<file path="config.mk">
export PLATFORM = asap7
export DESIGN_NAME = spi_secondary_mode
export DESIGN_NICKNAME = d
export VERILOG_FILES = /design/src/rtl/spi_pkg.sv /design/src/rtl/spi_sync_edge.sv /design/src/rtl/spi_secondary_mode.sv
export SDC_FILE = /design/constraint.sdc
export NUM_CORES = 1
export LEC_CHECK = 0
export BUFFER_PORTS_ARGS = -buffer_cell BUFx2_ASAP7_75t_R
export CORE_AREA = 1 1 13.4 8.7
export CORNER = BC
export CTS_CLUSTER_SIZE = 20
export DETAILED_ROUTE_END_ITERATION = 7
export DIE_AREA = 0 0 14.4 9.7
export PLACE_DENSITY = 0.69
export SLEW_MARGIN = 20
export SYNTH_ARGS = -nofsm -noshare
export SYNTH_HDL_FRONTEND = slang
export SYNTH_SLANG_ARGS = --single-unit
</file>
<file path="constraint.sdc">
# times in ps, capacitances in fF
create_clock -name clk -period 290 [get_ports clk]
set_input_delay 58 -clock clk [delete_from_list [all_inputs] [get_ports clk]]
set_output_delay 58 -clock clk [all_outputs]
set_load 5 [all_outputs]
</file>
<file path="src/rtl/spi_pkg.sv">
// Shared types and helpers for the SPI front-end blocks.
package spi_pkg;

    typedef enum logic [1:0] {
        MODE0 = 2'b00,
        MODE1 = 2'b01,
        MODE2 = 2'b10,
        MODE3 = 2'b11
    } spi_mode_e;

    typedef enum logic {
        IDLE,
        ACTIVE
    } spi_state_e;

    // mode is {CPOL, CPHA}: data is sampled on the rising sck edge when they match.
    function automatic logic sample_on_rising(input logic [1:0] mode);
        return mode[1] == mode[0];
    endfunction

endpackage

</file>
<file path="src/rtl/spi_sync_edge.sv">
// Multi-flop synchroniser for one asynchronous pin, with a history flop for edge strobes.
module spi_sync_edge #(
    parameter int unsigned SyncStages = 2,
    parameter logic        ResetVal   = 1'b0
) (
    input  logic clk,
    input  logic rst_n,
    input  logic din,
    output logic level,
    output logic rise,
    output logic fall
);

    logic [SyncStages-1:0] sync_q;
    logic                  hist_q;

    always_ff @(posedge clk or negedge rst_n) begin
        if (!rst_n) begin
            sync_q <= {SyncStages{ResetVal}};
            hist_q <= ResetVal;
        end else begin
            sync_q <= {sync_q[SyncStages-2:0], din};
            hist_q <= sync_q[SyncStages-1];
        end
    end

    assign level = sync_q[SyncStages-1];
    assign rise  = level & ~hist_q;
    assign fall  = ~level & hist_q;

endmodule

</file>
<file path="src/rtl/spi_secondary_mode.sv">
// SPI secondary front end: modes 0-3, MSB/LSB-first, multi-word frames, word-strobe interface.
module spi_secondary_mode
    import spi_pkg::*;
#(
    parameter int unsigned WordBits   = 8,
    parameter int unsigned SyncStages = 2
) (
    input  logic                clk,
    input  logic                rst_n,
    input  logic                sck,
    input  logic                cs_n,
    input  logic                in_bit,
    output logic                out_bit,
    output logic                out_en,
    input  logic [1:0]          mode,
    input  logic                msb_first,
    input  logic [WordBits-1:0] tx_data,
    output logic                tx_load,
    output logic [WordBits-1:0] rx_data,
    output logic                rx_valid,
    output logic                rx_abort,
    output logic                busy
);

    localparam int unsigned     CntW    = $clog2(WordBits + 1);
    localparam logic [CntW-1:0] CntFull = CntW'(WordBits);

    logic sck_level, sck_rise, sck_fall;
    logic cs_level, cs_rise, cs_fall;
    logic in_level, in_rise, in_fall;

    spi_sync_edge #(.SyncStages(SyncStages), .ResetVal(1'b0)) u_sync_sck (
        .clk   (clk),
        .rst_n (rst_n),
        .din   (sck),
        .level (sck_level),
        .rise  (sck_rise),
        .fall  (sck_fall)
    );

    spi_sync_edge #(.SyncStages(SyncStages), .ResetVal(1'b1)) u_sync_cs (
        .clk   (clk),
        .rst_n (rst_n),
        .din   (cs_n),
        .level (cs_level),
        .rise  (cs_rise),
        .fall  (cs_fall)
    );

    spi_sync_edge #(.SyncStages(SyncStages), .ResetVal(1'b0)) u_sync_in (
        .clk   (clk),
        .rst_n (rst_n),
        .din   (in_bit),
        .level (in_level),
        .rise  (in_rise),
        .fall  (in_fall)
    );

    logic unused_sync;
    assign unused_sync = ^{sck_level, cs_level, in_rise, in_fall};

    spi_state_e          state_q;
    spi_mode_e           mode_q;
    logic                msb_q;
    logic [CntW-1:0]     cnt_q;
    logic [WordBits-1:0] tx_sh_q;
    logic [WordBits-1:0] rx_sh_q;

    logic samp_rising, sample_edge, shift_edge;

    assign samp_rising = sample_on_rising(mode_q);
    assign sample_edge = samp_rising ? sck_rise : sck_fall;
    assign shift_edge  = samp_rising ? sck_fall : sck_rise;

    assign busy   = (state_q == ACTIVE);
    assign out_en = (state_q == ACTIVE);

    always_ff @(posedge clk or negedge rst_n) begin
        if (!rst_n) begin
            state_q  <= IDLE;
            mode_q   <= MODE0;
            msb_q    <= 1'b1;
            cnt_q    <= '0;
            tx_sh_q  <= '0;
            rx_sh_q  <= '0;
            out_bit  <= 1'b0;
            tx_load  <= 1'b0;
            rx_data  <= '0;
            rx_valid <= 1'b0;
            rx_abort <= 1'b0;
        end else begin
            tx_load  <= 1'b0;
            rx_valid <= 1'b0;
            rx_abort <= 1'b0;
            unique case (state_q)
                IDLE: begin
                    if (cs_fall) begin
                        state_q <= ACTIVE;
                        mode_q  <= spi_mode_e'(mode);
                        msb_q   <= msb_first;
                        cnt_q   <= '0;
                        tx_load <= 1'b1;
                        // CPHA=0 has no leading shift edge, so the first bit goes out now.
                        if (!mode[0]) begin
                            out_bit <= msb_first ? tx_data[WordBits-1] : tx_data[0];
                            tx_sh_q <= msb_first ? (tx_data << 1) : (tx_data >> 1);
                        end else begin
                            tx_sh_q <= tx_data;
                        end
                    end
                end
                ACTIVE: begin
                    if (cnt_q == CntFull) begin
                        // Completion beats a simultaneous cs_n rise.
                        rx_data  <= rx_sh_q;
                        rx_valid <= 1'b1;
                        tx_load  <= 1'b1;
                        tx_sh_q  <= tx_data;
                        cnt_q    <= '0;
                        if (cs_rise) begin
                            state_q <= IDLE;
                        end
                    end else if (cs_rise) begin
                        state_q  <= IDLE;
                        rx_abort <= (cnt_q != '0);
                        cnt_q    <= '0;
                    end else begin
                        if (sample_edge) begin
                            rx_sh_q <= msb_q ? {rx_sh_q[WordBits-2:0], in_level}
                                             : {in_level, rx_sh_q[WordBits-1:1]};
                            cnt_q   <= cnt_q + CntW'(1);
                        end
                        if (shift_edge) begin
                            out_bit <= msb_q ? tx_sh_q[WordBits-1] : tx_sh_q[0];
                            tx_sh_q <= msb_q ? (tx_sh_q << 1) : (tx_sh_q >> 1);
                        end
                    end
                end
            endcase
        end
    end

endmodule

</file>
* After elaboration in Yosys (flattened, before gate mapping)
Cells that the tools add are included.
** Cells by class
- Bitwise operators :: 11
- Eq/ne operators :: 10
- $add $sub $neg :: 1
- Reductions and logical operators :: 7
- Mux-type cells :: 33
** Operators by type and width (count)
- two-way mux 8 bit :: 8
- two-way mux 1 bit :: 16
- two-way mux 4 bit :: 4
- case mux 8 bit (2 select lines) :: 1
- != test 2 bit (second input constant) :: 4
- case mux 4 bit (2 select lines) :: 1
- NOT 1 bit :: 7
- case mux 1 bit (2 select lines) :: 3
- AND reduction 2 bit :: 3
- AND reduction 5 bit :: 1
- adder 4 x 1 -> 4 bit (second input constant) :: 1
- AND 1 bit :: 4
- equality test 4 bit (second input constant) :: 1
- != test 4 x 2 -> 1 bit (second input constant) :: 1
- AND reduction 4 bit :: 1
- nonzero test 4 bit :: 1
- != test 3 x 1 -> 1 bit (second input constant) :: 1
- != test 3 x 2 -> 1 bit (second input constant) :: 1
- AND reduction 3 bit :: 1
- != test 2 x 1 -> 1 bit (second input constant) :: 1
- equality test 1 bit :: 1
** Storage, ports and cells
- Register bits :: 44
- Logic and storage cells :: 78
- Output and inout port bits :: 14
- Input port bits :: 16

* Logic depth before layout (Yosys ltp)
Gate-level depths: netlist of run 1.
- Word-level depth :: 7
- Gate-level depth with buffers :: 7
- Mapped depth without buffers :: 5

* Modules after synthesis
A second synthesis of run 1 with hierarchy kept.
** Unflattened totals
- Cells, all modules :: 271
- Area, all modules :: 37.718 sq um
** By module, submodules not included
- spi_secondary_mode :: cells an instance 247, sequential area each 13.647 sq um, times used 1, area each 33.082 sq um
- spi_sync_edge :: cells an instance 8, sequential area each 1.137 sq um, times used 3, area each 1.545 sq um

* Worst setup path before layout of run 1
No wires, ideal clock.
- Path type :: register to register
- Start point :: register cnt_q[2]
- End point :: register rx_sh_q[3]
- Library setup time :: 14.6 ps
- Stages on the path, launching flop included :: 7
- Data arrival time :: 183.1 ps
- Data required time :: 275.4 ps
- Period minus slack after synthesis :: 197.8 ps
- Path slack :: 92.2 ps
- Buffers on the path :: 1
- Path through :: DFFASRHQNx1 > AND3x4 > AOI221x1 > OAI21x1 > BUFx6f > NAND2x1 > OA21x2
** On the way
- Longest elaborated chain between the ends :: 3
** RTL lines
- start: declaration :: line spi_secondary_mode.sv:65 : logic [CntW-1:0] cnt_q;
- start signal: assignment :: line spi_secondary_mode.sv:131 : cnt_q <= cnt_q + CntW'(1);
- equality test 4 bit :: line spi_secondary_mode.sv:113 : if (cnt_q == CntFull) begin
- NOT 1 bit (no line)
- AND reduction 4 bit (no line)
- end signal: assignment :: line spi_secondary_mode.sv:129 : rx_sh_q <= msb_q ? {rx_sh_q[WordBits-2:0], in_level}
- end: declaration :: line spi_secondary_mode.sv:67 : logic [WordBits-1:0] rx_sh_q;
Every way passes these cells.
A chain may end at the register's enable or synchronous reset.

* Worst setup path after layout of run 1
- Start point :: register state_q, in the netlist busy
- End point :: output port out_en
** RTL lines
- start: declaration :: line spi_secondary_mode.sv:62 : spi_state_e state_q;
- start signal: assignment :: line spi_secondary_mode.sv:80 : state_q <= IDLE;
- start signal: assignment :: line spi_secondary_mode.sv:98 : state_q <= ACTIVE;
- start signal: assignment :: line spi_secondary_mode.sv:121 : state_q <= IDLE;
- end: declaration :: line spi_secondary_mode.sv:14 : output logic out_en,
No word-level cell between the ends.

==> results of run 1 <==
==> synthesized netlist by cell type, types with 3 or more instances <==
cell	instances	area [um^2]
OAI21x1	11	1.28
OR3x1	10	0.875
AO221x1	7	1.02
OA21x2	25	2.55
BUFx6f	3	0.437
NOR2x1	4	0.350
AND2x2	16	1.40
BUFx2	7	0.510
AO21x1	19	1.66
AOI211x1	5	0.875
AND3x1	13	1.14
NAND2x1	27	2.36
BUFx3	3	0.262
OA211x2	4	0.467
DFFASRHQNx1	44	16.7
INVx1	40	1.75
==> path summary, 6_finish.rpt <==
kind,startpoint,endpoint,slack [ps],depth (start not counted)
setup / recovery,busy,out_en,67,2
hold / removal,sck,u_sync_sck.sync_q[0],12,1
setup reg to reg,cnt_q[0],rx_sh_q[3],68,5
hold reg to reg,u_sync_in.sync_q[0],u_sync_in.sync_q[1],29,1
max in group asynchronous,rst_n,rx_sh_q[1],199,2
min in group asynchronous,rst_n,rx_data[3],27,1
==> where the power goes <==
| part | total (mW) | leakage (nW) | switching (mW) | internal (mW) |
|---|---|---|---|---|
| logic | 0.387 | 13.3 | 0.192 | 0.195 |
| clock network | 0.139 | 0.641 | 0.0754 | 0.0635 |
| registers | 0.385 | 4.98 | 0.0775 | 0.307 |
==> flip-flops by register name, summed over array words and instances (netlist names), 2 cells and up <==
name,count
rx_data,8
rx_sh_q,8
u_sync_sck.sync_q,2
u_sync_in.sync_q,2
u_sync_cs.sync_q,2
tx_sh_q,8
cnt_q,4
mode_q,2
==> through the flow <==
stage          cells  power, mW  hold WS, ps  instance area [um^2]
2_1_floorplan    297      0.726         30.8                  37.6
3_3_place_gp     371      0.775         31.0                  40.4
6_report         379      0.911         11.6                  41.2
5_1_grt          379      0.943         9.04                  41.2
3_5_place_dp     371      0.778         31.2                  40.4
4_1_cts          379      0.915         11.0                  41.2
==> worst max-delay path: stages (launching register included) <==
cell and delay [ps]:
DFFASRHQNx1 72, INVx3 23, BUFx2 25
==> logic make-up after synthesis <==
group / Yosys count / share of synthesized area, %
AOI/OAI and AO/OA: 76 / 24.2
xor gates and xnor gates: 2 / 0.897
adders and majority gates: 1 / 0.367
buffers and inverters: 54 / 8.48
DFF: 44 / 46.6
other: 1 / 0.122
and+or+nand+nor: 76 / 19.3
==> area by class of cell <==
class	count	area, um^2	share of cell area (%)
Clock buffer	7	0.758	1.84
Clock inverter	1	0.0875	0.212
Inverter	41	1.82	4.42
Multi-Input combinational cell	155	16.0	38.9
Sequential cell	44	16.7	40.5
Tap cell	56	1.63	3.96
Tie cell	44	1.92	4.67
Timing Repair Buffer	31	2.29	5.56
==> routing by layer <==
metal	global-route usage (%)	wire, um
M7	0	0
M6	0	0
M4	2.39	45
M3	9.88	274
M5	1.45	16
M2	13.8	271
==> results.py, run 1 <==
metrics = {
    "cts": {
        "clock_latency_ps": 43,
        "cts_root_buf": "BUFx4",
        "post-cts-setup-buffer-count": 0,
        "clkTransAtPathRegs_ps": 19,
        "holdBufCountCts": 0,
        "cts_buffers": 5,
        "cts.path.max_buffers": 2,
        "cts-htree-levels": 2,
        "post_cts_resized": 0,
        "cts.sinks": 44,
        "cts_tree": "done",
    },
    "sta": {
        "tightest_slew_ps": 115,
        "finalHoldViolCount": 0,
        "slew_viol_final": 0,
        "fmax_mhz": 4480,
        "clock-skew-final_ps": 2.55,
        "grt_setup_unrepaired": "no",
        "period_needed_ps": 223,
        "finalSetupViolCount": 0,
        "period_share_pct": 77.0,
        "fin_ws_ps": 66.6,
        "tns_ps": 0,
        "max_slew_margin_pct": 64.0,
    },
    "yosys": {
        "synthCells": 254,
        "syn_area_per_cell_um2": 0.141,
        "synth_seq_cells": 44,
        "synth_ff_type": "DFFASRHQNx1",
        "synth_seq_area_share_pct": 46.6,
        "ys_types": 32,
        "syn_area_um2": 35.8,
        "synth_warnings": 1,
        "async_reset_ff_share_pct": 100,
    },
    "drt": {
        "totalWireLength_um": 608,
        "first_pass_iters": 4,
        "via_count": 2475,
        "drc": 0,
        "drt_iter0_markers": 75,
        "wire_per_inst_um": 1.60,
        "viasPerCell": 6.53,
        "ant_nets": 0,
    },
    "pwr": {
        "p_leak_nw": 18.9,
        "irDropWorstVdd_mv": 4.30,
        "power_density_mw_per_mm2": 22100,
    },
    "placed_design": {
        "place_ws_ps": 72.6,
        "dp_hpwl_um": 459,
        "io_buffer_count": 29,
        "gp_congestion": 0.532,
    },
    "setup_path": {
        "critPathLaunchType": "flip-flop",
        "cp_max_fo": 10,
        "critPathRequiredTime_ps": 232,
        "end_kind": "output pin",
        "timing.critical_path.arrival_ps": 165,
        "worstSetupPathType": "reg2out",
    },
    "die": {
        "initial_core_util_pct": 38.3,
        "core_um2": 93.5,
        "rows": 28,
        "fp.dieArea_um2": 140,
        "dieWidth_um": 14.4,
        "die_h_um": 9.70,
        "ios": 30,
    },
    "grt": {
        "grt_max_degree": 31,
        "grt.overflow.total": 0,
        "track_usage_pct": 5.58,
        "grt_pass1_wl_mm": 1.03,
        "grt_pass1_vias": 2228,
    },
    "cells_and_area": {
        "drive_gt1_share_pct": 29.4,
        "area_growth_pct": 15.2,
        "final_util_pct": 44.1,
        "fill_cells": 472,
        "n_antenna_cell": 0,
        "nets": 338,
        "layout_common_cells": "DFFASRHQNx1 (44), TIEHIx1 (44), INVx1 (40), BUFx2 (30), NAND2x1 (27)",
    },
    "outcome": {
        "status": "finished, final reports clean",
    },
    "min_path": {
        "hp-class": "in2reg",
    },
    "run": {
        "cap_violations": 0,
    },
}
Note: power is estimated with default switching activity, not from simulation.
==> run 2, diff against run 1 <==
==> constraint.sdc (replaced) <==
# times in ps, capacitances in fF
create_clock -name clk -period 220 [get_ports clk]
set_input_delay 44 -clock clk [delete_from_list [all_inputs] [get_ports clk]]
set_output_delay 44 -clock clk [all_outputs]
set_load 5 [all_outputs]
==> results.py, run 2 (same netlist as run 1, synthesis figures left out) <==
metrics = {
    "sta": {
        "grt_setup_unrepaired": "no",
        "finalSetupViolCount": 0,
        "period_share_pct": 92.6,
        "tns_ps": 0,
        "max_slew_margin_pct": 76.3,
        "clock-skew-final_ps": 3.08,
        "tightest_slew_ps": 76.0,
        "slew_viol_final": 0,
        "period_needed_ps": 204,
        "fin_ws_ps": 16.3,
        "fmax_mhz": 4910,
        "finalHoldViolCount": 0,
        "hold_slack_ps": 7.46,
    },
    "cells_and_area": {
        "top_regs": "rx_data (8), rx_sh_q (8), tx_sh_q (8)",
        "final_util_pct": 44.9,
        "drive_gt1_share_pct": 31.5,
        "layout_common_cells": "DFFASRHQNx1 (44), TIEHIx1 (44), INVx1 (40), BUFx2 (34), NAND2x1 (27)",
        "nets": 348,
        "n_antenna_cell": 0,
        "area_growth_pct": 17.3,
    },
    "setup_path": {
        "reg2reg_from": "cnt_q[1]",
        "r2r_end": "cnt_q[2]",
        "cp_max_fo": 8,
        "end_kind": "output pin",
        "ff2ff_path_depth": 5,
        "rrSetupSlack_ps": 19,
        "worstSetupPathType": "reg2out",
        "critPathRequiredTime_ps": 176,
        "crit_path_end": "out_en",
        "crit_path_start": "busy",
        "critPathLaunchType": "flip-flop",
        "timing.critical_path.arrival_ps": 160,
    },
    "drt": {
        "wire_per_inst_um": 1.64,
        "viasPerCell": 6.50,
        "drt_iter0_markers": 57,
        "ant_nets": 0,
        "first_pass_iters": 3,
        "drc": 0,
        "via_count": 2530,
        "totalWireLength_um": 639,
    },
    "pwr": {
        "netSwitchingPower_mw": 0.460,
        "swShare_pct": 38.3,
        "clockPowerShare_pct": 14.0,
        "power_density_mw_per_mm2": 28600,
        "seqPwrFrac_pct": 41.8,
        "p_leak_nw": 19.6,
        "internal_power_mw": 0.740,
        "p_comb_share_pct": 44.2,
        "irDropWorstVdd_mv": 5.50,
    },
    "die": {
        "dieWidth_um": 14.4,
        "ios": 30,
        "rows": 28,
        "core_um2": 93.5,
        "die_h_um": 9.70,
        "fp.dieArea_um2": 140,
        "initial_core_util_pct": 38.3,
    },
    "cts": {
        "cts.path.max_buffers": 2,
        "cts_tree": "done",
        "cts.sinks": 44,
        "post_cts_resized": 0,
        "clkTransAtPathRegs_ps": 19,
        "cts-htree-levels": 2,
        "cts_buffers": 5,
        "cts_root_buf": "BUFx4",
        "clock_latency_ps": 43,
    },
    "grt": {
        "grt_max_degree": 22,
        "track_usage_pct": 5.88,
        "grt_pass1_vias": 2319,
        "grt_pass1_wl_mm": 1.09,
        "grt.overflow.total": 0,
    },
    "min_path": {
        "hp-class": "in2async",
    },
    "placed_design": {
        "gp_congestion": 0.568,
        "io_buffer_count": 29,
        "dp_hpwl_um": 486,
        "place_ws_ps": 21.6,
    },
    "outcome": {
        "status": "finished, final reports clean",
    },
    "run": {
        "cap_violations": 0,
    },
}
-- run 2: cell count changes in the layout (fill, tap and decap cells not counted), sizes merged --
cell  change
BUF      +10
-- run 2: worst min path at each step --
stage               cells past startpoint           startpoint             endpoint
finish                                  1                rst_n           tx_sh_q[4]
global route                            1                rst_n           rx_data[0]
CTS                                     1                rst_n           tx_sh_q[4]
detailed placement                      1  u_sync_cs.sync_q[0]  u_sync_cs.sync_q[1]
global placement                        1  u_sync_cs.sync_q[0]  u_sync_cs.sync_q[1]
floorplan                               0                rst_n                msb_q
-- run 2: layout make-up --
class	count	area, um^2
flip-flops and latches	44	16.7
tie cells	44	1.92
fillers	480	51.5
clock buffers	7	0.656
repair buffers	41	3.12
inverters	41	1.82
well taps	56	1.63
multi-input cells	155	16.0
clock inverters	1	0.102
-- run 2: routing by layer --
metal | GRT usage (%) | routed length (um)
M7 | 0 | 0
M6 | 0 | 0
M4 | 2.30 | 63
M5 | 1.39 | 18
M2 | 14.9 | 281
M3 | 10.3 | 276
-- run 2: metrics by stage --
stage                     instance area (um^2)  power, mW  std cells
after floorplan                           37.6      0.957        297
after global placement                    41.0       1.03        378
after detailed placement                  41.0       1.04        378
after CTS                                 41.9       1.21        389
after global routing                      41.9       1.25        389
final                                     41.9       1.20        389
-- run 2: critical path: stages, from the launching register on --
cell         delay, ps
DFFASRHQNx1         64
INVx3               10
BUFx3               18
BUFx2               22
-- run 2: repair_timing --
| action | CTS | global route |
|---|---|---|
| endpoints found under the hold margin | 3 | 0 |
| setup buffers | 0 | 0 |
| hold buffers | 3 | 0 |
-- run 2: power groups by stage --
stage | Combinational (mW) | Clock [mW] | Sequential [mW]
global route | 0.555 | 0.181 | 0.509
detailed placement | 0.528 | 0 | 0.509
global placement | 0.522 | 0 | 0.508
finish | 0.530 | 0.168 | 0.502
CTS | 0.530 | 0.173 | 0.502
floorplan | 0.466 | 0 | 0.491
==> run 3, diff against run 2 <==
--- a/config.mk
+++ b/config.mk
@@ -11,7 +11,6 @@
 export CTS_CLUSTER_SIZE = 20
 export DETAILED_ROUTE_END_ITERATION = 7
 export DIE_AREA = 0 0 14.4 9.7
-export PLACE_DENSITY = 0.69
 export SLEW_MARGIN = 20
 export SYNTH_ARGS = -nofsm -noshare
 export SYNTH_HDL_FRONTEND = slang
==> results.py, run 3 (same netlist as run 1, synthesis figures left out) <==
metrics = {
    "outcome": {
        "status": "finished, final reports clean",
    },
    "setup_path": {
        "critPathLaunchType": "flip-flop",
        "rrSetupSlack_ps": 17,
        "crit_chain": "INVx3 > MAJx2 > OA31x2 > NOR2x2 > OAI21x1",
        "slowest_stage": "DFFASRHQNx1",
        "end_kind": "flip-flop",
        "slowest_delay_ps": 65,
        "critPathRequiredTime_ps": 249,
        "cp_max_fo": 11,
        "r2r_end": "tx_sh_q[6]",
        "ff2ff_path_depth": 5,
        "timing.critical_path.arrival_ps": 232,
        "reg2reg_from": "busy",
        "worstSetupPathType": "reg2reg",
    },
    "cts": {
        "cts.sinks": 44,
        "cts_tree": "done",
        "cts.path.max_buffers": 2,
        "post_cts_resized": 0,
        "post-cts-setup-buffer-count": 0,
        "cts_root_buf": "BUFx4",
        "cts-htree-levels": 2,
        "clkTransAtPathRegs_ps": 20,
        "holdBufCountCts": 3,
        "clock_latency_ps": 43,
        "cts_buffers": 5,
    },
    "sta": {
        "max_slew_margin_pct": 66.2,
        "tns_ps": 0,
        "slew_viol_final": 0,
        "grt_setup_unrepaired": "no",
        "finalHoldViolCount": 0,
        "fmax_mhz": 4920,
        "tightest_slew_ps": 108,
        "clock-skew-final_ps": 2.63,
        "period_needed_ps": 203,
        "finalSetupViolCount": 0,
        "period_share_pct": 92.4,
    },
    "drt": {
        "viasPerCell": 6.47,
        "first_pass_iters": 3,
        "totalWireLength_um": 665,
        "via_count": 2517,
        "ant_nets": 0,
        "drc": 0,
        "wire_per_inst_um": 1.71,
        "drt_iter0_markers": 88,
    },
    "pwr": {
        "power_density_mw_per_mm2": 29300,
        "irDropWorstVdd_mv": 4.46,
        "netSwitchingPower_mw": 0.465,
        "p_comb_share_pct": 44.2,
        "swShare_pct": 37.6,
        "seqPwrFrac_pct": 40.3,
        "clockPowerShare_pct": 15.5,
        "internal_power_mw": 0.770,
        "p_leak_nw": 19.8,
    },
    "grt": {
        "grt.overflow.total": 0,
        "grt_max_degree": 30,
        "track_usage_pct": 6.09,
        "grt_pass1_vias": 2252,
        "grt_pass1_wl_mm": 1.09,
    },
    "die": {
        "ios": 30,
        "dieWidth_um": 14.4,
        "rows": 28,
        "initial_core_util_pct": 38.3,
        "die_h_um": 9.70,
        "core_um2": 93.5,
        "fp.dieArea_um2": 140,
    },
    "min_path": {
        "hp-class": "in2reg",
        "whs_path_depth": 2,
        "hold_end": "u_sync_sck.sync_q[0]",
        "min_from": "sck",
    },
    "placed_design": {
        "gp_congestion": 0.573,
        "dp_hpwl_um": 500,
        "io_buffer_count": 29,
    },
    "cells_and_area": {
        "n_antenna_cell": 0,
        "final_util_pct": 45.0,
        "area_growth_pct": 17.7,
        "nets": 348,
        "fill_cells": 511,
        "drive_gt1_share_pct": 31.5,
        "top_regs": "rx_data (8), rx_sh_q (8), tx_sh_q (8)",
        "layout_common_cells": "DFFASRHQNx1 (44), TIEHIx1 (44), INVx1 (40), BUFx2 (33), NAND2x1 (27)",
    },
    "run": {
        "cap_violations": 0,
    },
}
==> run 3: cell type report <==
cell class / instances / area, um^2 / share of cell area, %
Clock buffer: 7 / 0.816 / 1.94
Clock inverter: 1 / 0.0729 / 0.173
Inverter: 41 / 1.82 / 4.33
Multi-Input combinational cell: 155 / 16.0 / 38.0
Sequential cell: 44 / 16.7 / 39.6
Tap cell: 56 / 1.63 / 3.88
Tie cell: 44 / 1.92 / 4.57
Timing Repair Buffer: 41 / 3.12 / 7.42
==> run 3: critical path: cells and delay by family (launching register included) <==
kind	cells	cell delay, ps
compound gates	2	50
fa+ha+maj	1	23
buf+inv	1	21
flops	1	65
simple gates	1	27
==> run 3: routing by layer <==
metal	routed length [um]	track usage (%)
M3	271	9.66
M5	28	2.54
M7	0	0
M2	313	15.8
M4	52	2.25
M6	0	0
==> run 3: power by group through the flow <==
stage	clock network, mW	logic (mW)	registers (mW)
after floorplan	0	0.466	0.491
after global placement	0	0.543	0.504
after detailed placement	0	0.544	0.503
after CTS	0.195	0.547	0.496
after global routing	0.204	0.570	0.503
final	0.192	0.545	0.497
==> run 3: worst max-delay path by stage <==
| stage | to | slack (ps) | start |
|---|---|---|---|
| floorplan | rx_sh_q[3] | 22 | cnt_q[2] |
| global placement | rx_sh_q[7] | 23 | mode_q[0] |
| detailed placement | tx_sh_q[0] | 21 | busy |
| CTS | rx_sh_q[5] | 19 | mode_q[0] |
| global route | tx_sh_q[0] | 13 | busy |
| finish | tx_sh_q[6] | 17 | busy |
==> run 3: stage by stage <==
stage	hold WS [ps]	power [mW]	cell area, um^2	worst slack (ps)	instances
after detailed placement	31.3	1.05	41.0	21.3	378
final	8.68	1.23	42.1	16.8	389
after CTS	7.88	1.24	42.1	19.3	389
after global placement	30.9	1.05	41.0	23.1	378
after floorplan	18.2	0.957	37.6	22.2	297
after global routing	6.42	1.28	42.1	12.6	389
